The PDK used here is ASAP7 with modified .lib files: the timing, capacitance and power values were changed, while the .lef, .gds and wire RC files are unchanged. All results below are for the modified .lib, and differ from what the original PDK gives.

$ cat src/rtl/branch_predictor_pkg.sv
// rtl/branch_predictor_pkg.sv - shared types for the BTB branch predictor
package branch_predictor_pkg;

    typedef logic [1:0] ctr_t;

    localparam ctr_t STRONG_NT = 2'b00;
    localparam ctr_t WEAK_NT   = 2'b01;
    localparam ctr_t WEAK_T    = 2'b10;
    localparam ctr_t STRONG_T  = 2'b11;

    // Tag field is sized for the smallest index; unused upper bits stay zero.
    localparam int TAG_W = 30;

    typedef struct packed {
        logic             valid;
        logic [TAG_W-1:0] tag;
        logic [31:0]      target;
        ctr_t             ctr;
    } btb_entry_t;

endpackage

$ cat src/rtl/branch_predictor_sat_counter2.sv
// rtl/branch_predictor_sat_counter2.sv - 2-bit saturating up/down counter step
module sat_counter2
    import branch_predictor_pkg::*;
(
    input  ctr_t cur,
    input  logic up,
    output ctr_t nxt
);

    always_comb begin
        nxt = cur;
        if (up) begin
            if (cur != STRONG_T) nxt = cur + 2'd1;
        end else begin
            if (cur != STRONG_NT) nxt = cur - 2'd1;
        end
    end

endmodule

$ cat src/rtl/branch_predictor.sv
// rtl/branch_predictor.sv - direct-mapped BTB with 2-bit counters, trained in MEM
module branch_predictor
    import branch_predictor_pkg::*;
#(
    parameter int BTB_ENTRIES = 16
) (
    input  logic        CLK,
    input  logic        nRST,
    input  logic [31:0] IFpc,
    output logic        predtaken,
    output logic [31:0] predtarget,
    input  logic        MMbranch,
    input  logic        MMupdate,
    input  logic [31:0] MMpc,
    input  logic        MMtaken,
    input  logic [31:0] MMtarget,
    input  logic        MMpredtaken,
    input  logic [31:0] MMpredtarget,
    output logic        mispredict,
    output logic [31:0] correctpc,
    output logic [31:0] brcount,
    output logic [31:0] misscount
);

    localparam int IDX_W = $clog2(BTB_ENTRIES);

    btb_entry_t btb [BTB_ENTRIES];

    logic [IDX_W-1:0] if_idx, mm_idx;
    logic [TAG_W-1:0] if_tag, mm_tag;
    btb_entry_t       if_ent, mm_ent;
    logic             if_hit, mm_hit, train;
    ctr_t             mm_ctr_nxt;
    logic             unused_pc_lsbs;

    assign unused_pc_lsbs = ^{IFpc[1:0], MMpc[1:0]};

    assign if_idx = IFpc[IDX_W+1:2];
    assign mm_idx = MMpc[IDX_W+1:2];
    assign if_tag = TAG_W'(IFpc[31:IDX_W+2]);
    assign mm_tag = TAG_W'(MMpc[31:IDX_W+2]);

    assign if_ent = btb[if_idx];
    assign mm_ent = btb[mm_idx];
    assign if_hit = if_ent.valid && (if_ent.tag == if_tag);
    assign mm_hit = mm_ent.valid && (mm_ent.tag == mm_tag);

    assign predtaken  = if_hit && if_ent.ctr[1];
    assign predtarget = predtaken ? if_ent.target : IFpc + 32'd4;

    // Held low during reset so the hazard unit never redirects out of reset.
    assign mispredict = nRST && MMbranch &&
                        ((MMtaken != MMpredtaken) || (MMtaken && (MMtarget != MMpredtarget)));
    assign correctpc  = MMtaken ? MMtarget : MMpc + 32'd4;

    assign train = MMbranch && MMupdate;

    sat_counter2 u_ctr (
        .cur (mm_ent.ctr),
        .up  (MMtaken),
        .nxt (mm_ctr_nxt)
    );

    always_ff @(posedge CLK or negedge nRST) begin
        if (!nRST) begin
            for (int i = 0; i < BTB_ENTRIES; i++) begin
                btb[i] <= '{valid: 1'b0, tag: '0, target: '0, ctr: WEAK_NT};
            end
        end else if (train) begin
            if (mm_hit) begin
                btb[mm_idx].ctr <= mm_ctr_nxt;
                if (MMtaken) btb[mm_idx].target <= MMtarget;
            end else if (MMtaken) begin
                btb[mm_idx] <= '{valid: 1'b1, tag: mm_tag, target: MMtarget, ctr: WEAK_T};
            end
        end
    end

    always_ff @(posedge CLK or negedge nRST) begin
        if (!nRST) begin
            brcount   <= '0;
            misscount <= '0;
        end else if (train) begin
            if (brcount != '1) brcount <= brcount + 32'd1;
            if (mispredict && (misscount != '1)) misscount <= misscount + 32'd1;
        end
    end

endmodule

$ cat config.mk
export PLATFORM = asap7
export DESIGN_NAME = branch_predictor
export DESIGN_NICKNAME = d
export VERILOG_FILES = /design/src/rtl/branch_predictor_pkg.sv /design/src/rtl/branch_predictor_sat_counter2.sv /design/src/rtl/branch_predictor.sv
export SDC_FILE = /design/constraint.sdc
export NUM_CORES = 2
export LEC_CHECK = 0
export BUFFER_PORTS_ARGS = -buffer_cell BUFx2_ASAP7_75t_R
export CAP_MARGIN = 10
export CORE_UTILIZATION = 47
export CORNER = TC
export CTS_CLUSTER_SIZE = 20
export DETAILED_ROUTE_END_ITERATION = 7
export PLACE_DENSITY = 0.7
export SYNTH_ARGS = -nofsm -noshare
export SYNTH_HDL_FRONTEND = slang
export SYNTH_SLANG_ARGS = --single-unit
export TC_NLDM_LIB_FILES = /design/modified/asap7sc7p5t_AO_RVT_TT_nldm_211120.lib /design/modified/asap7sc7p5t_INVBUF_RVT_TT_nldm_220122.lib /design/modified/asap7sc7p5t_OA_RVT_TT_nldm_211120.lib /design/modified/asap7sc7p5t_SIMPLE_RVT_TT_nldm_211120.lib /design/modified/asap7sc7p5t_SEQ_RVT_TT_nldm_220123.lib
$ cat constraint.sdc
# times in ps, capacitances in fF
create_clock -name CLK -period 1214 [get_ports CLK]
set_input_delay 242.8 -clock CLK [delete_from_list [all_inputs] [get_ports CLK]]
set_output_delay 242.8 -clock CLK [all_outputs]
set_load 2 [all_outputs]
$ cat asap7_excerpts/config.mk
# Excerpt of asap7/config.mk
# The design's config.mk overrides what is set with ?=.
export DONT_USE_CELLS          = *x1p*_ASAP7* *xp*_ASAP7*
export DONT_USE_CELLS          += SDF* ICG*
export PLACE_DENSITY ?= 0.60
export MIN_ROUTING_LAYER       ?= M2
export MIN_CLK_ROUTING_LAYER   ?= M4
export MAX_ROUTING_LAYER       ?= M7
$ cat asap7_excerpts/tech.lef
# Excerpt of asap7/lef/asap7_tech_1x_201209.lef
LAYER M1
  TYPE ROUTING ;
  DIRECTION VERTICAL ;
  PITCH 0.036 ;
  WIDTH 0.018 ;
END M1
LAYER M2
  TYPE ROUTING ;
  DIRECTION HORIZONTAL ;
  WIDTH 0.018 ;
  PITCH 0.045 0.036 ;
END M2
LAYER M3
  TYPE ROUTING ;
  DIRECTION VERTICAL ;
  PITCH 0.036 ;
  WIDTH 0.018 ;
END M3
LAYER M4
  TYPE ROUTING ;
  DIRECTION HORIZONTAL ;
  PITCH 0.048 ;
  WIDTH 0.024 ;
END M4
LAYER M5
  TYPE ROUTING ;
  DIRECTION VERTICAL ;
  PITCH 0.048 ;
  WIDTH 0.024 ;
END M5
LAYER M6
  TYPE ROUTING ;
  DIRECTION HORIZONTAL ;
  PITCH 0.064 ;
  WIDTH 0.032 ;
END M6
LAYER M7
  TYPE ROUTING ;
  DIRECTION VERTICAL ;
  PITCH 0.064 ;
  WIDTH 0.032 ;
  TYPE ROUTING ;
  DIRECTION VERTICAL ;
END M7
# Excerpt of asap7/lef/asap7sc7p5t_28_R_1x_220121a.lef
SITE asap7sc7p5t
  CLASS CORE ;
  SIZE 0.054 BY 0.270 ;
END asap7sc7p5t
$ cat asap7_excerpts/setRC.tcl
# Excerpt of asap7/setRC.tcl
# Resistance in kohm and capacitance in fF, per um of wire. Final timing uses extracted values instead.
set_layer_rc -layer M2 -resistance 4.62311E-02 -capacitance 1.84542E-01
set_layer_rc -layer M3 -resistance 3.63251E-02 -capacitance 1.53955E-01
set_layer_rc -layer M4 -resistance 2.03083E-02 -capacitance 1.89434E-01
set_layer_rc -layer M5 -resistance 1.93005E-02 -capacitance 1.71593E-01
set_layer_rc -layer M6 -resistance 1.18619E-02 -capacitance 1.76146E-01
set_layer_rc -layer M7 -resistance 1.25311E-02 -capacitance 1.47030E-01
set_wire_rc -signal -resistance 3.23151E-02 -capacitance 1.73323E-01
set_wire_rc -clock -resistance 5.13971E-02 -capacitance 1.44549E-01
$ cat asap7_excerpts/modified/cells.lib
/* modified .lib (not the original values) */
/* An excerpt, not the whole library; the values are the modified ones that the flow read. It holds,
   for a selection of cell families, the type with the most instances after synthesis. Some cells of
   the worst setup path after synthesis are included. Delay tables are given for some arcs of that
   path, cut to the rows and columns near its slews and loads. Where several tables fit an arc's
   edges, the slowest sets its delay; tables that set no delay on this path are left out. Further
   tables are examples, with their first few index points only. Units and nominal conditions, the
   same in each file, are given once. Other cells, attributes and tables are omitted. */
/* /design/modified/asap7sc7p5t_AO_RVT_TT_nldm_211120.lib (modified) */
library (asap7sc7p5t_AO_RVT_TT_nldm_211120) {
  delay_model : table_lookup;
  capacitive_load_unit (1,ff);
  leakage_power_unit : "1pW";
  time_unit : "1ps";
  voltage_unit : "1V";
  input_threshold_pct_fall : 50;
  input_threshold_pct_rise : 50;
  nom_voltage : 0.7;
  output_threshold_pct_fall : 50;
  output_threshold_pct_rise : 50;
  slew_lower_threshold_pct_fall : 10;
  slew_lower_threshold_pct_rise : 10;
  slew_upper_threshold_pct_fall : 90;
  slew_upper_threshold_pct_rise : 90;
  lu_table_template (delay_template_7x7_x1) {
    variable_1 : input_net_transition;
    variable_2 : total_output_net_capacitance;
  }
  power_lut_template (power_template_7x7_x1) {
    variable_1 : input_transition_time;
    variable_2 : total_output_net_capacitance;
  }
  cell (AO21x1_ASAP7_75t_R) {
    area : 0.08748;
    leakage_power () {
      value : 141.96;
    }
    pin (Y) {
      direction : output;
      function : "(A1 * A2) + (B)";
      timing () {
        related_pin : "B";
        timing_sense : positive_unate;
        timing_type : combinational;
        when : "(!A1 * A2)";
        cell_fall (delay_template_7x7_x1) {
          index_1 ("10, 20");
          index_2 ("0.72, 1.44, 2.88");
          values ( \
            "38.3816, 43.6912, 52.8497", \
            "42.8343, 48.1086, 57.2822" \
          );
        }
      }
      internal_power () {
        related_pin : "B";
        when : "(!A1 * !A2)";
        rise_power (power_template_7x7_x1) {
          index_1 ("5, 10, 20");
          index_2 ("0.72, 1.44");
          values ( \
            "0.0788362, 0.0819983", \
            "0.0755914, 0.0785749", \
            "0.0724121, 0.0749266" \
          );
        }
      }
    }
    pin (A1) {
      direction : input;
      capacitance : 0.739513;
      rise_capacitance : 0.739513;
      fall_capacitance : 0.728147;
    }
    pin (A2) {
      direction : input;
      capacitance : 0.758127;
      rise_capacitance : 0.758127;
      fall_capacitance : 0.757581;
    }
    pin (B) {
      direction : input;
      capacitance : 0.75908;
      rise_capacitance : 0.750798;
      fall_capacitance : 0.75908;
    }
  }
}
/* /design/modified/asap7sc7p5t_INVBUF_RVT_TT_nldm_220122.lib (modified) */
library (asap7sc7p5t_INVBUF_RVT_TT_nldm_211120) {
  lu_table_template (delay_template_7x7_x1) {
    variable_1 : input_net_transition;
    variable_2 : total_output_net_capacitance;
  }
  cell (BUFx2_ASAP7_75t_R) {
    area : 0.0729;
    leakage_power () {
      value : 141.883;
    }
    pin (Y) {
      direction : output;
      function : "A";
    }
    pin (A) {
      direction : input;
      capacitance : 0.721277;
      rise_capacitance : 0.721277;
      fall_capacitance : 0.72121;
    }
  }
  cell (BUFx3_ASAP7_75t_R) {
    area : 0.08748;
    pin (Y) {
      direction : output;
      function : "A";
      timing () {
        related_pin : "A";
        timing_sense : positive_unate;
        timing_type : combinational;
        cell_fall (delay_template_7x7_x1) {
          index_1 ("20, 40");
          index_2 ("2.88, 5.76, 11.52, 23.04");
          values ( \
            "28.3566, 32.7282, 40.337, 55.1793", \
            "35.7524, 40.2689, 48.1049, 62.8072" \
          );
        }
      }
    }
    pin (A) {
      direction : input;
      capacitance : 0.849947;
      rise_capacitance : 0.849947;
      fall_capacitance : 0.849914;
    }
  }
  cell (INVx1_ASAP7_75t_R) {
    area : 0.04374;
    leakage_power () {
      value : 49.624;
    }
    pin (Y) {
      direction : output;
      function : "!A";
      timing () {
        related_pin : "A";
        timing_sense : negative_unate;
        timing_type : combinational;
        cell_rise (delay_template_7x7_x1) {
          index_1 ("5, 10, 20");
          index_2 ("0.72, 1.44");
          values ( \
            "9.80815, 13.9746", \
            "12.3531, 16.4946", \
            "16.4623, 21.6814" \
          );
        }
      }
    }
    pin (A) {
      direction : input;
      capacitance : 0.681921;
      rise_capacitance : 0.681921;
      fall_capacitance : 0.681612;
    }
  }
}
/* /design/modified/asap7sc7p5t_OA_RVT_TT_nldm_211120.lib (modified) */
library (asap7sc7p5t_OA_RVT_TT_nldm_211120) {
  lu_table_template (delay_template_7x7_x1) {
    variable_1 : input_net_transition;
    variable_2 : total_output_net_capacitance;
  }
  power_lut_template (power_template_7x7_x1) {
    variable_1 : input_transition_time;
    variable_2 : total_output_net_capacitance;
  }
  cell (OA211x2_ASAP7_75t_R) {
    area : 0.11664;
    leakage_power () {
      value : 177.46;
    }
    pin (Y) {
      direction : output;
      function : "(A1 * B * C) + (A2 * B * C)";
      timing () {
        related_pin : "C";
        timing_sense : positive_unate;
        timing_type : combinational;
        when : "(A1 * A2 * B)";
        cell_fall (delay_template_7x7_x1) {
          index_1 ("10, 20, 40");
          index_2 ("1.44, 2.88");
          values ( \
            "54.88, 60.6715", \
            "59.7877, 65.5729", \
            "70.6791, 76.4558" \
          );
        }
      }
      internal_power () {
        related_pin : "C";
        when : "(!A1 * A2 * B)";
        rise_power (power_template_7x7_x1) {
          index_1 ("5, 10");
          index_2 ("1.44, 2.88");
          values ( \
            "0.244484, 0.252515", \
            "0.241924, 0.250135" \
          );
        }
      }
    }
    pin (A1) {
      direction : input;
      capacitance : 0.575949;
      rise_capacitance : 0.570085;
      fall_capacitance : 0.575949;
    }
    pin (A2) {
      direction : input;
      capacitance : 0.609951;
      rise_capacitance : 0.609648;
      fall_capacitance : 0.609951;
    }
    pin (B) {
      direction : input;
      capacitance : 0.464698;
      rise_capacitance : 0.464698;
      fall_capacitance : 0.457308;
    }
    pin (C) {
      direction : input;
      capacitance : 0.477256;
      rise_capacitance : 0.477256;
      fall_capacitance : 0.46711;
    }
  }
}
/* /design/modified/asap7sc7p5t_SIMPLE_RVT_TT_nldm_211120.lib (modified) */
library (asap7sc7p5t_SIMPLE_RVT_TT_nldm_211120) {
  lu_table_template (delay_template_7x7_x1) {
    variable_1 : input_net_transition;
    variable_2 : total_output_net_capacitance;
  }
  cell (AND2x2_ASAP7_75t_R) {
    area : 0.08748;
    leakage_power () {
      value : 205.207;
    }
    pin (Y) {
      direction : output;
      function : "(A * B)";
    }
    pin (A) {
      direction : input;
      capacitance : 0.618657;
      rise_capacitance : 0.618657;
      fall_capacitance : 0.601732;
    }
    pin (B) {
      direction : input;
      capacitance : 0.673692;
      rise_capacitance : 0.673312;
      fall_capacitance : 0.673692;
    }
  }
  cell (AND5x1_ASAP7_75t_R) {
    area : 0.11664;
    pin (Y) {
      direction : output;
      function : "(A * B * C * D * E)";
      timing () {
        related_pin : "C";
        timing_sense : positive_unate;
        timing_type : combinational;
        cell_rise (delay_template_7x7_x1) {
          index_1 ("5, 10, 20");
          index_2 ("5.76, 11.52");
          values ( \
            "87.3591, 122.183", \
            "89.022, 123.861", \
            "91.895, 126.728" \
          );
        }
      }
    }
    pin (A) {
      direction : input;
      capacitance : 0.659781;
      rise_capacitance : 0.657335;
      fall_capacitance : 0.659781;
    }
    pin (B) {
      direction : input;
      capacitance : 0.598607;
      rise_capacitance : 0.598607;
      fall_capacitance : 0.584934;
    }
    pin (C) {
      direction : input;
      capacitance : 0.59742;
      rise_capacitance : 0.59742;
      fall_capacitance : 0.582254;
    }
    pin (D) {
      direction : input;
      capacitance : 0.599261;
      rise_capacitance : 0.599261;
      fall_capacitance : 0.582742;
    }
    pin (E) {
      direction : input;
      capacitance : 0.646431;
      rise_capacitance : 0.646431;
      fall_capacitance : 0.628627;
    }
  }
  cell (MAJx2_ASAP7_75t_R) {
    area : 0.13122;
    leakage_power () {
      value : 363.786;
    }
    pin (Y) {
      direction : output;
      function : "(A * B) + (A * C) + (B * C)";
      timing () {
        related_pin : "A";
        timing_sense : positive_unate;
        timing_type : combinational;
        cell_rise (delay_template_7x7_x1) {
          index_1 ("5, 10, 20");
          index_2 ("1.44, 2.88");
          values ( \
            "19.8439, 23.3652", \
            "21.1947, 24.709", \
            "24.1568, 27.6573" \
          );
        }
      }
    }
    pin (A) {
      direction : input;
      capacitance : 0.573713;
      rise_capacitance : 0.573364;
      fall_capacitance : 0.573713;
    }
    pin (B) {
      direction : input;
      capacitance : 1.0826;
      rise_capacitance : 1.07402;
      fall_capacitance : 1.0826;
    }
    pin (C) {
      direction : input;
      capacitance : 0.92065;
      rise_capacitance : 0.92065;
      fall_capacitance : 0.919851;
    }
  }
  cell (NAND2x1_ASAP7_75t_R) {
    area : 0.08748;
    leakage_power () {
      value : 128.642;
    }
    pin (Y) {
      direction : output;
      function : "(!A) + (!B)";
      timing () {
        related_pin : "A";
        timing_sense : negative_unate;
        timing_type : combinational;
        cell_rise (delay_template_7x7_x1) {
          index_1 ("5, 10, 20");
          index_2 ("0.72, 1.44, 2.88");
          values ( \
            "14.6317, 18.8112, 26.9631", \
            "17.0504, 21.3671, 29.4918", \
            "22.2085, 26.4438, 34.6692" \
          );
        }
      }
    }
    pin (A) {
      direction : input;
      capacitance : 1.0694;
      rise_capacitance : 1.0694;
      fall_capacitance : 1.03029;
    }
    pin (B) {
      direction : input;
      capacitance : 1.06956;
      rise_capacitance : 1.06795;
      fall_capacitance : 1.06956;
    }
  }
  cell (NOR2x1_ASAP7_75t_R) {
    area : 0.08748;
    leakage_power () {
      value : 87.8072;
    }
    pin (Y) {
      direction : output;
      function : "(!A * !B)";
      timing () {
        related_pin : "A";
        timing_sense : negative_unate;
        timing_type : combinational;
        cell_fall (delay_template_7x7_x1) {
          index_1 ("20, 40");
          index_2 ("0.72, 1.44");
          values ( \
            "13.3878, 16.0983", \
            "17.747, 21.5501" \
          );
        }
      }
    }
    pin (A) {
      direction : input;
      capacitance : 0.901224;
      rise_capacitance : 0.867369;
      fall_capacitance : 0.901224;
    }
    pin (B) {
      direction : input;
      capacitance : 0.915462;
      rise_capacitance : 0.915462;
      fall_capacitance : 0.913239;
    }
  }
  cell (OR3x1_ASAP7_75t_R) {
    area : 0.08748;
    leakage_power () {
      value : 141.265;
    }
    pin (Y) {
      direction : output;
      function : "(A) + (B) + (C)";
      timing () {
        related_pin : "A";
        timing_sense : positive_unate;
        timing_type : combinational;
        cell_rise (delay_template_7x7_x1) {
          index_1 ("5, 10, 20");
          index_2 ("0.72, 1.44");
          values ( \
            "18.6266, 22.911", \
            "20.9726, 25.2489", \
            "24.9976, 29.2842" \
          );
        }
      }
    }
    pin (A) {
      direction : input;
      capacitance : 0.680235;
      rise_capacitance : 0.680235;
      fall_capacitance : 0.677824;
    }
    pin (B) {
      direction : input;
      capacitance : 0.636021;
      rise_capacitance : 0.623004;
      fall_capacitance : 0.636021;
    }
    pin (C) {
      direction : input;
      capacitance : 0.63635;
      rise_capacitance : 0.622119;
      fall_capacitance : 0.63635;
    }
  }
  cell (TIEHIx1_ASAP7_75t_R) {
    area : 0.04374;
    leakage_power () {
      value : 1.15742;
    }
    pin (H) {
      direction : output;
      function : "1";
    }
  }
  cell (XNOR2x2_ASAP7_75t_R) {
    area : 0.16038;
    leakage_power () {
      value : 245.998;
    }
    pin (Y) {
      direction : output;
      function : "(A * B) + (!A * !B)";
      timing () {
        related_pin : "B";
        timing_sense : negative_unate;
        timing_type : combinational;
        when : "!A";
        cell_rise (delay_template_7x7_x1) {
          index_1 ("10, 20");
          index_2 ("1.44, 2.88");
          values ( \
            "48.1746, 53.4888", \
            "53.01, 58.3644" \
          );
        }
      }
    }
    pin (A) {
      direction : input;
      capacitance : 0.972655;
      rise_capacitance : 0.968393;
      fall_capacitance : 0.972655;
    }
    pin (B) {
      direction : input;
      capacitance : 0.940348;
      rise_capacitance : 0.940348;
      fall_capacitance : 0.83577;
    }
  }
}
/* /design/modified/asap7sc7p5t_SEQ_RVT_TT_nldm_220123.lib (modified) */
library (asap7sc7p5t_SEQ_RVT_TT_nldm_220123) {
  lu_table_template (delay_template_7x7) {
    variable_1 : input_net_transition;
    variable_2 : total_output_net_capacitance;
  }
  power_lut_template (passive_power_template_7x1) {
    variable_1 : input_transition_time;
  }
  cell (DFFASRHQNx1_ASAP7_75t_R) {
    area : 0.37908;
    leakage_power () {
      value : 262.585;
    }
    pin (QN) {
      direction : output;
      function : "IQN";
      timing () {
        related_pin : "CLK";
        timing_sense : non_unate;
        timing_type : rising_edge;
        cell_rise (delay_template_7x7) {
          index_1 ("5, 10, 20");
          index_2 ("0.72, 1.44");
          values ( \
            "49.7474, 54.7784", \
            "51.4204, 56.4497", \
            "54.6751, 59.7213" \
          );
        }
      }
    }
    pin (CLK) {
      direction : input;
      capacitance : 0.532334;
      rise_capacitance : 0.532334;
      fall_capacitance : 0.53026;
      internal_power () {
        when : "(!D * !RESETN * !SETN * !QN)";
        rise_power (passive_power_template_7x1) {
          index_1 ("5, 10, 20");
          values ( \
            "0.283035, 0.279954, 0.274782" \
          );
        }
      }
    }
    pin (D) {
      direction : input;
      capacitance : 0.645931;
      rise_capacitance : 0.645931;
      fall_capacitance : 0.642568;
    }
    pin (RESETN) {
      direction : input;
      capacitance : 0.850758;
      rise_capacitance : 0.850758;
      fall_capacitance : 0.847923;
    }
    pin (SETN) {
      direction : input;
      capacitance : 1.24137;
      rise_capacitance : 1.23883;
      fall_capacitance : 1.24137;
    }
    ff (IQN,IQNN) {
      clear : "!SETN";
      clocked_on : "CLK";
      next_state : "!D";
      preset : "!RESETN";
    }
  }
}
Results with the modified .lib:
* Word-level counts from Yosys, hierarchy flattened *
Cells that the tools add are included.
Widths: inputs -> output; s select.

word-level totals
  flip-flop bits (word level) = 1104
  word-level logic and storage cells = 122
  bits of input ports = 134
  output and inout port bits = 130

operators by class
  bitwise logic cells = 2
  add/subtract/negate cells = 6
  reduce and logical (&&, ||, !) cells = 15
  magnitude comparators = 3
  muxes and demuxes = 23
  equal/unequal tests = 7

operator list
  cell                   count
  $bwmux 1040            3
  $mux 1040              3
  $demux 65 s4           3
  $bmux 65 s4            2
  $mux 65                5
  $add 32x1->32 const B  2
  $add 32x3->32 const B  2
  $mux 32                2
  $ne 32x32->1 const B   2
  $eq 30x26->1           2
  $mux 34                1
  $ne 32x32->1           1
  $ge 5x5->1 const B     2
  $not 4->5              2
  $logic_and 1x1->1      9
  $mux 2                 4
  $reduce_and 2->1       3
  $lt 5x1->1 const B     1
  $reduce_bool 2->1      2
  $add 2x1->2 const B    1
  $ne 2x2->1 const B     1
  $sub 2x1->2 const B    1
  $logic_or 1x1->1       1
  $ne 1x1->1             1

* Logic depth before layout (Yosys ltp) *
  depth in word-level cells = 11
  depth in mapped cells = 16
  gate-level depth less buffers = 10

* Cells and area by module *
A second synthesis with hierarchy kept.

second synthesis, totals
  cells, all modules = 7140
  area, all modules = 940.862 um2

modules (own cells, without submodules)
  module            area an instance (um2)  sequential area each (um2)  cells an instance  instances
  branch_predictor  940.527                 394.243                     7137               1
  sat_counter2      0.335                   0.000                       3                  1

* Least setup slack after synthesis *
Ideal clock, no wire load.

  kind = in2out
  start point = input port IFpc[2]
  end point = output port predtarget[26]
  data required time = 971.2 ps
  cell stages on the path = 14
  arrival = 907.5 ps
  slack = 63.7 ps
  path buffers = 6
  path through = BUFx2 BUFx3 BUFx2 BUFx2 OA211x2 OA33x2 OA211x2 XNOR2x2 AND5x1 AND5x1 BUFx3 BUFx3 NOR2x1 AO21x1

between the ends
  word-level cells in the longest chain between the ends = 8
  elaborated cells on any way between the ends = 9
  classes of those cells = add/sub: 1; eq/ne: 1; mux: 4; bitwise: 1; reduce/logical: 2

RTL lines
  what                                         line                    source
  from (decl)                                  branch_predictor.sv:9   input logic [31:0] IFpc,
  $not 4->5 (implied by the code)              branch_predictor.sv:43  assign if_ent = btb[if_idx];
  $bmux 65 s4                                  branch_predictor.sv:43
  $mux 65 (implied by the code) (2 in series)  branch_predictor.sv:43
  $eq 30x26->1                                 branch_predictor.sv:45  assign if_hit = if_ent.valid && (if_ent.tag == if_tag);
  $logic_and 1x1->1                            branch_predictor.sv:45
  $logic_and 1x1->1                            branch_predictor.sv:48  assign predtaken = if_hit && if_ent.ctr[1];
  $mux 32 (*)                                  branch_predictor.sv:49  assign predtarget = predtaken ? if_ent.target : IFpc + 32'd4;
  to (decl)                                    branch_predictor.sv:11  output logic [31:0] predtarget,

Every way passes the cells marked *; elsewhere a longest branch is shown, timed or not. The select of a mux whose other input is x is not followed.

* Worst setup path in the final report *
  start point = input port IFpc[2]
  end point = output port predtarget[15]

The elaborated chain is that of the path after synthesis.

* Use of the excerpt's cells after synthesis *
instances and area
  cell type         count  total area (um2)
  AO21x1            1082   94.653
  DFFASRHQNx1       1040   394.243
  NAND2x1           667    58.349
  OA211x2           610    71.150
  BUFx2             602    43.886
  NOR2x1            598    52.313
  INVx1             581    25.413
  OR3x1             327    28.606
  AND2x2            137    11.985
  XNOR2x2           119    19.085
  BUFx3             29     2.537
  AND5x1            20     2.333
  MAJx2             2      0.262
  TIEHIx1           1      0.044
  other types (35)  1176   141.018
  total             6991   945.878

* Worst setup path after synthesis, arc by arc *
Ideal clock, no wire load.

start of the path
  kind = in2out
  arrival at the input port = 242.8 ps

arc by arc
  cell type  pins   edges       input transition (ps)  output load (fF)  cell delay (ps)
  BUFx2      A->Y   fall->fall  0.0                    4.67              27.0
  BUFx3      A->Y   fall->fall  23.5                   7.09              35.8
  BUFx2      A->Y   fall->fall  24.0                   8.77              45.0
  BUFx2      A->Y   fall->fall  39.3                   7.04              47.6
  OA211x2    C->Y   fall->fall  33.2                   0.64              63.7
  OA33x2     A3->Y  fall->fall  18.2                   0.47              56.8
  OA211x2    C->Y   fall->fall  19.0                   0.84              56.9
  XNOR2x2    B->Y   fall->rise  19.2                   0.60              49.5
  AND5x1     C->Y   rise->rise  14.6                   0.60              59.1
  AND5x1     D->Y   rise->rise  23.3                   2.29              73.1
  BUFx3      A->Y   rise->rise  44.4                   8.54              43.2
  BUFx3      A->Y   rise->rise  34.7                   8.39              40.3
  NOR2x1     A->Y   rise->fall  33.9                   0.76              16.6
  AO21x1     B->Y   fall->fall  16.2                   2.00              50.0

at the end point
  arrival = 907.5 ps
  data required time = 971.2 ps
  slack = 63.7 ps

Results with the modified .lib:
==> impl_metrics.yaml <==
detailed_routing:
  drt-total-wl_um: 28700
  m3_length_um: 13900
  first_pass_iters: 6
  wl_m4_um: 5270
  wl_per_cell_um: 3.42
  wl_m2_um: 8530
  ant_nets: 0
  via_per_inst: 8.80
  drc_errors: 0
  drt-initial-drc-count: 2188
  vias: 73781
setup_path:
  reg2reg_slack_ps: 409
  cp.required_ps: 971
  slowest_stage: "OA211x2"
  slowest_delay_ps: 155
  critPathArrivalTime_ps: 992
  cp-end-kind: "output pin"
  cp_cell_sequence: "BUFx8, BUFx3, BUFx24, BUFx3, BUFx6f, OA211x2, OA21x2, AO21x1, AO21x1, AO21x1, BUFx2"
  critPathMostFrequentCell: "AO21x1"
  path_delay_family: "compound AO/OA/AOI/OAI gates"
  crit_fanout: 91
  start_kind: "primary input"
  criticalPathCategory: "primary input to output pin"
  path_buf_inv: 6
yosys:
  synth_area_um2: 946
  ys_async_sr_fraction_pct: 100
  yosys.area.top_type_share_pct: 41.7
  syn_area_per_cell_um2: 0.135
  netlist.top_cell.by_area: "DFFASRHQNx1"
  synth_cell_type_count: 49
  ys_seq_elements: 1040
  ys_warn_count: 1
  yosysSeqAreaShare_pct: 41.7
  synthTopCellsByArea: "DFFASRHQNx1 (42%), AO21x1 (10%), OA211x2 (7.5%), NAND2x1 (6.2%), NOR2x1 (5.5%)"
  synth_ff_type: "DFFASRHQNx1"
  netlist_instances: 6991
clocking:
  cts_made_buffers: 57
  clk_latency_ps: 133
  cts_tree: "done"
  clk_pin_slew_ps: 19
  clockBufferDepth: 3
  htreeDepth: 2
  cts.sinks: 1040
  cts_root_buffer: "BUFx16f"
pwr:
  internal_power_uw: 2310
  p_total_uw: 3390
  p_comb_share_pct: 27.5
  clockPowerShare_pct: 29.1
  ir_worst_vdd_mv: 1.83
  p_sw_uw: 1080
  seqPwrFrac_pct: 43.4
  swShare_pct: 31.8
  power.density_nw_per_um2: 3290
  p_leak_uw: 0.786
timing:
  max_freq_mhz: 810
  timing.final.hold_violations: 0
  tns_ps: -202
  drv_slew: 57
  rsz0062_at_grt: "yes"
  finalClockSkew_ps: 16.7
  relSlewSlack_pct: -20.1
  min_period_ps: 1235
  fin_ws_ps: -20.8
  fin_crit_sh_pct: 102
  finalHoldWorstSlack_ps: 62.8
  worst_pin_slew_ps: 384
  finalSetupViolCount: 34
floorplan:
  start_util_pct: 47.4
  coreArea_um2: 2000
  die_w_um: 46.9
  die_area_um2: 2200
  die_h_um: 46.9
  row_count: 165
  io_pins: 264
final_layout:
  area_delta_synth_final_pct: 8.95
  insertedDiodeCount: 0
  drive_above_1_share_pct: 23.3
  final_util_pct: 51.6
  layout.nets: 8100
  layout.cells.non_filler: 8380
  layout_common_cells: "AO21x1 (1081), DFFASRHQNx1 (1040), TIEHIx1 (1040)"
  layout_commonest_cell: "AO21x1"
global_route:
  grt_max_degree: 100
  grt_usage_pct: 15.1
  grt_pass1_vias: 62423
  overflow: 0
  grt_pass1_wl_um: 40400
placed_design:
  portBuffers: 263
  dp_cells: 8296
  hpwl_um: 18400
  place_congestion: 0.621
flow_run:
  cap_violations: 0
run_status:
  failed_checks: "max-slew violations, negative setup slack"
  status: "complete, but fails checks"
min_path:
  hold_path_class: "register to register"
==> cell type report <==
| class | instances | area (µm²) |
|---|---|---|
| multi-input combinational | 4696 | 471 |
| fill | 9939 | 966 |
| clock inverter | 3 | 1.46 |
| clock buffer | 57 | 24.3 |
| sequential | 1040 | 394 |
| timing repair buffer | 548 | 55.9 |
| tie | 1040 | 45.5 |
| tap | 413 | 12.0 |
| inverter | 583 | 25.9 |
==> through the flow <==
| stage | area [µm²] | worst slack (ps) |
|---|---|---|
| after global routing | 1030 | -6.62 |
| after floorplan | 991 | 63.7 |
| after detailed placement | 998 | -28.1 |
| final | 1030 | -20.8 |
| after global placement | 998 | -30.9 |
| after CTS | 1030 | 1.68 |
==> final timing paths <==
path | startpoint | depth (start not counted) | to
setup / recovery | IFpc[2] | 11 | predtarget[15]
hold / removal | btb[455] | 1 | btb[455]
setup reg to reg | btb[832] | 11 | btb[294]
hold reg to reg | btb[455] | 1 | btb[455]
max in group asynchronous | nRST | 4 | btb[183]
min in group asynchronous | nRST | 1 | misscount[9]
==> synthesized netlist by cell type, drive strengths merged, types with 2 or more instances <==
cell,instances
OR4,32
OR2,75
OA221,4
AND5,25
AO21,1192
NOR2,598
XNOR2,120
DFFASRHQN,1040
BUF,671
AO221,4
OR5,6
AO22,14
AND4,51
AO32,2
AO211,2
NAND3,36
OA33,15
AOI211,11
XOR2,33
OA22,10
OA211,610
AND2,153
NAND2,667
OAI21,73
OA21,75
AOI21,434
AO33,3
AOI22,6
OAI22,13
AND3,98
INV,583
OR3,327
MAJ,2
==> metal layers <==
| metal | track usage [%] | share of wire, % |
|---|---|---|
| M2 | 34.4 | 30 |
| M3 | 30.7 | 48 |
| M4 | 5.53 | 18 |
| M5 | 3.29 | 3.5 |
| M6 | 0 | 0.084 |
| M7 | 0 | 0.0035 |
==> power groups by stage <==
stage | combinational, µW | clock, µW | sequential, µW
5_1_grt | 966 | 1010 | 1480
4_1_cts | 916 | 985 | 1470
3_5_place_dp | 909 | 0 | 1490
3_3_place_gp | 899 | 0 | 1490
2_1_floorplan | 778 | 0 | 1470
6_report | 930 | 987 | 1470
==> flip-flops by register name (all words and copies together), names as in the netlist <==
register and cells:
brcount 32, misscount 32, btb 976
==> what timing repair did <==
action | CTS | global route
setup buffers | 5 | 7
gates cloned | 5 | 6
hold buffers | 0 | 0
endpoints found under the setup margin | 31 | 33
resized for setup | 41 | 44
pin swaps | 14 | 36
==> cells by family (layout without fill, tap and decap cells) <==
kind of cell | count (synthesis) | count (layout) | share of synthesized area (%)
compound gates | 2472 | 2472 | 27.2
simple gates | 2069 | 2069 | 19.9
buf+inv | 1254 | 1191 | 8.62
flops | 1040 | 1040 | 41.7
xor+xnor | 153 | 153 | 2.60
fa+ha+maj | 2 | 2 | 0.0277
other cells | 1 | 1040 | 0.00462
Power figures use the tool's default switching activity.
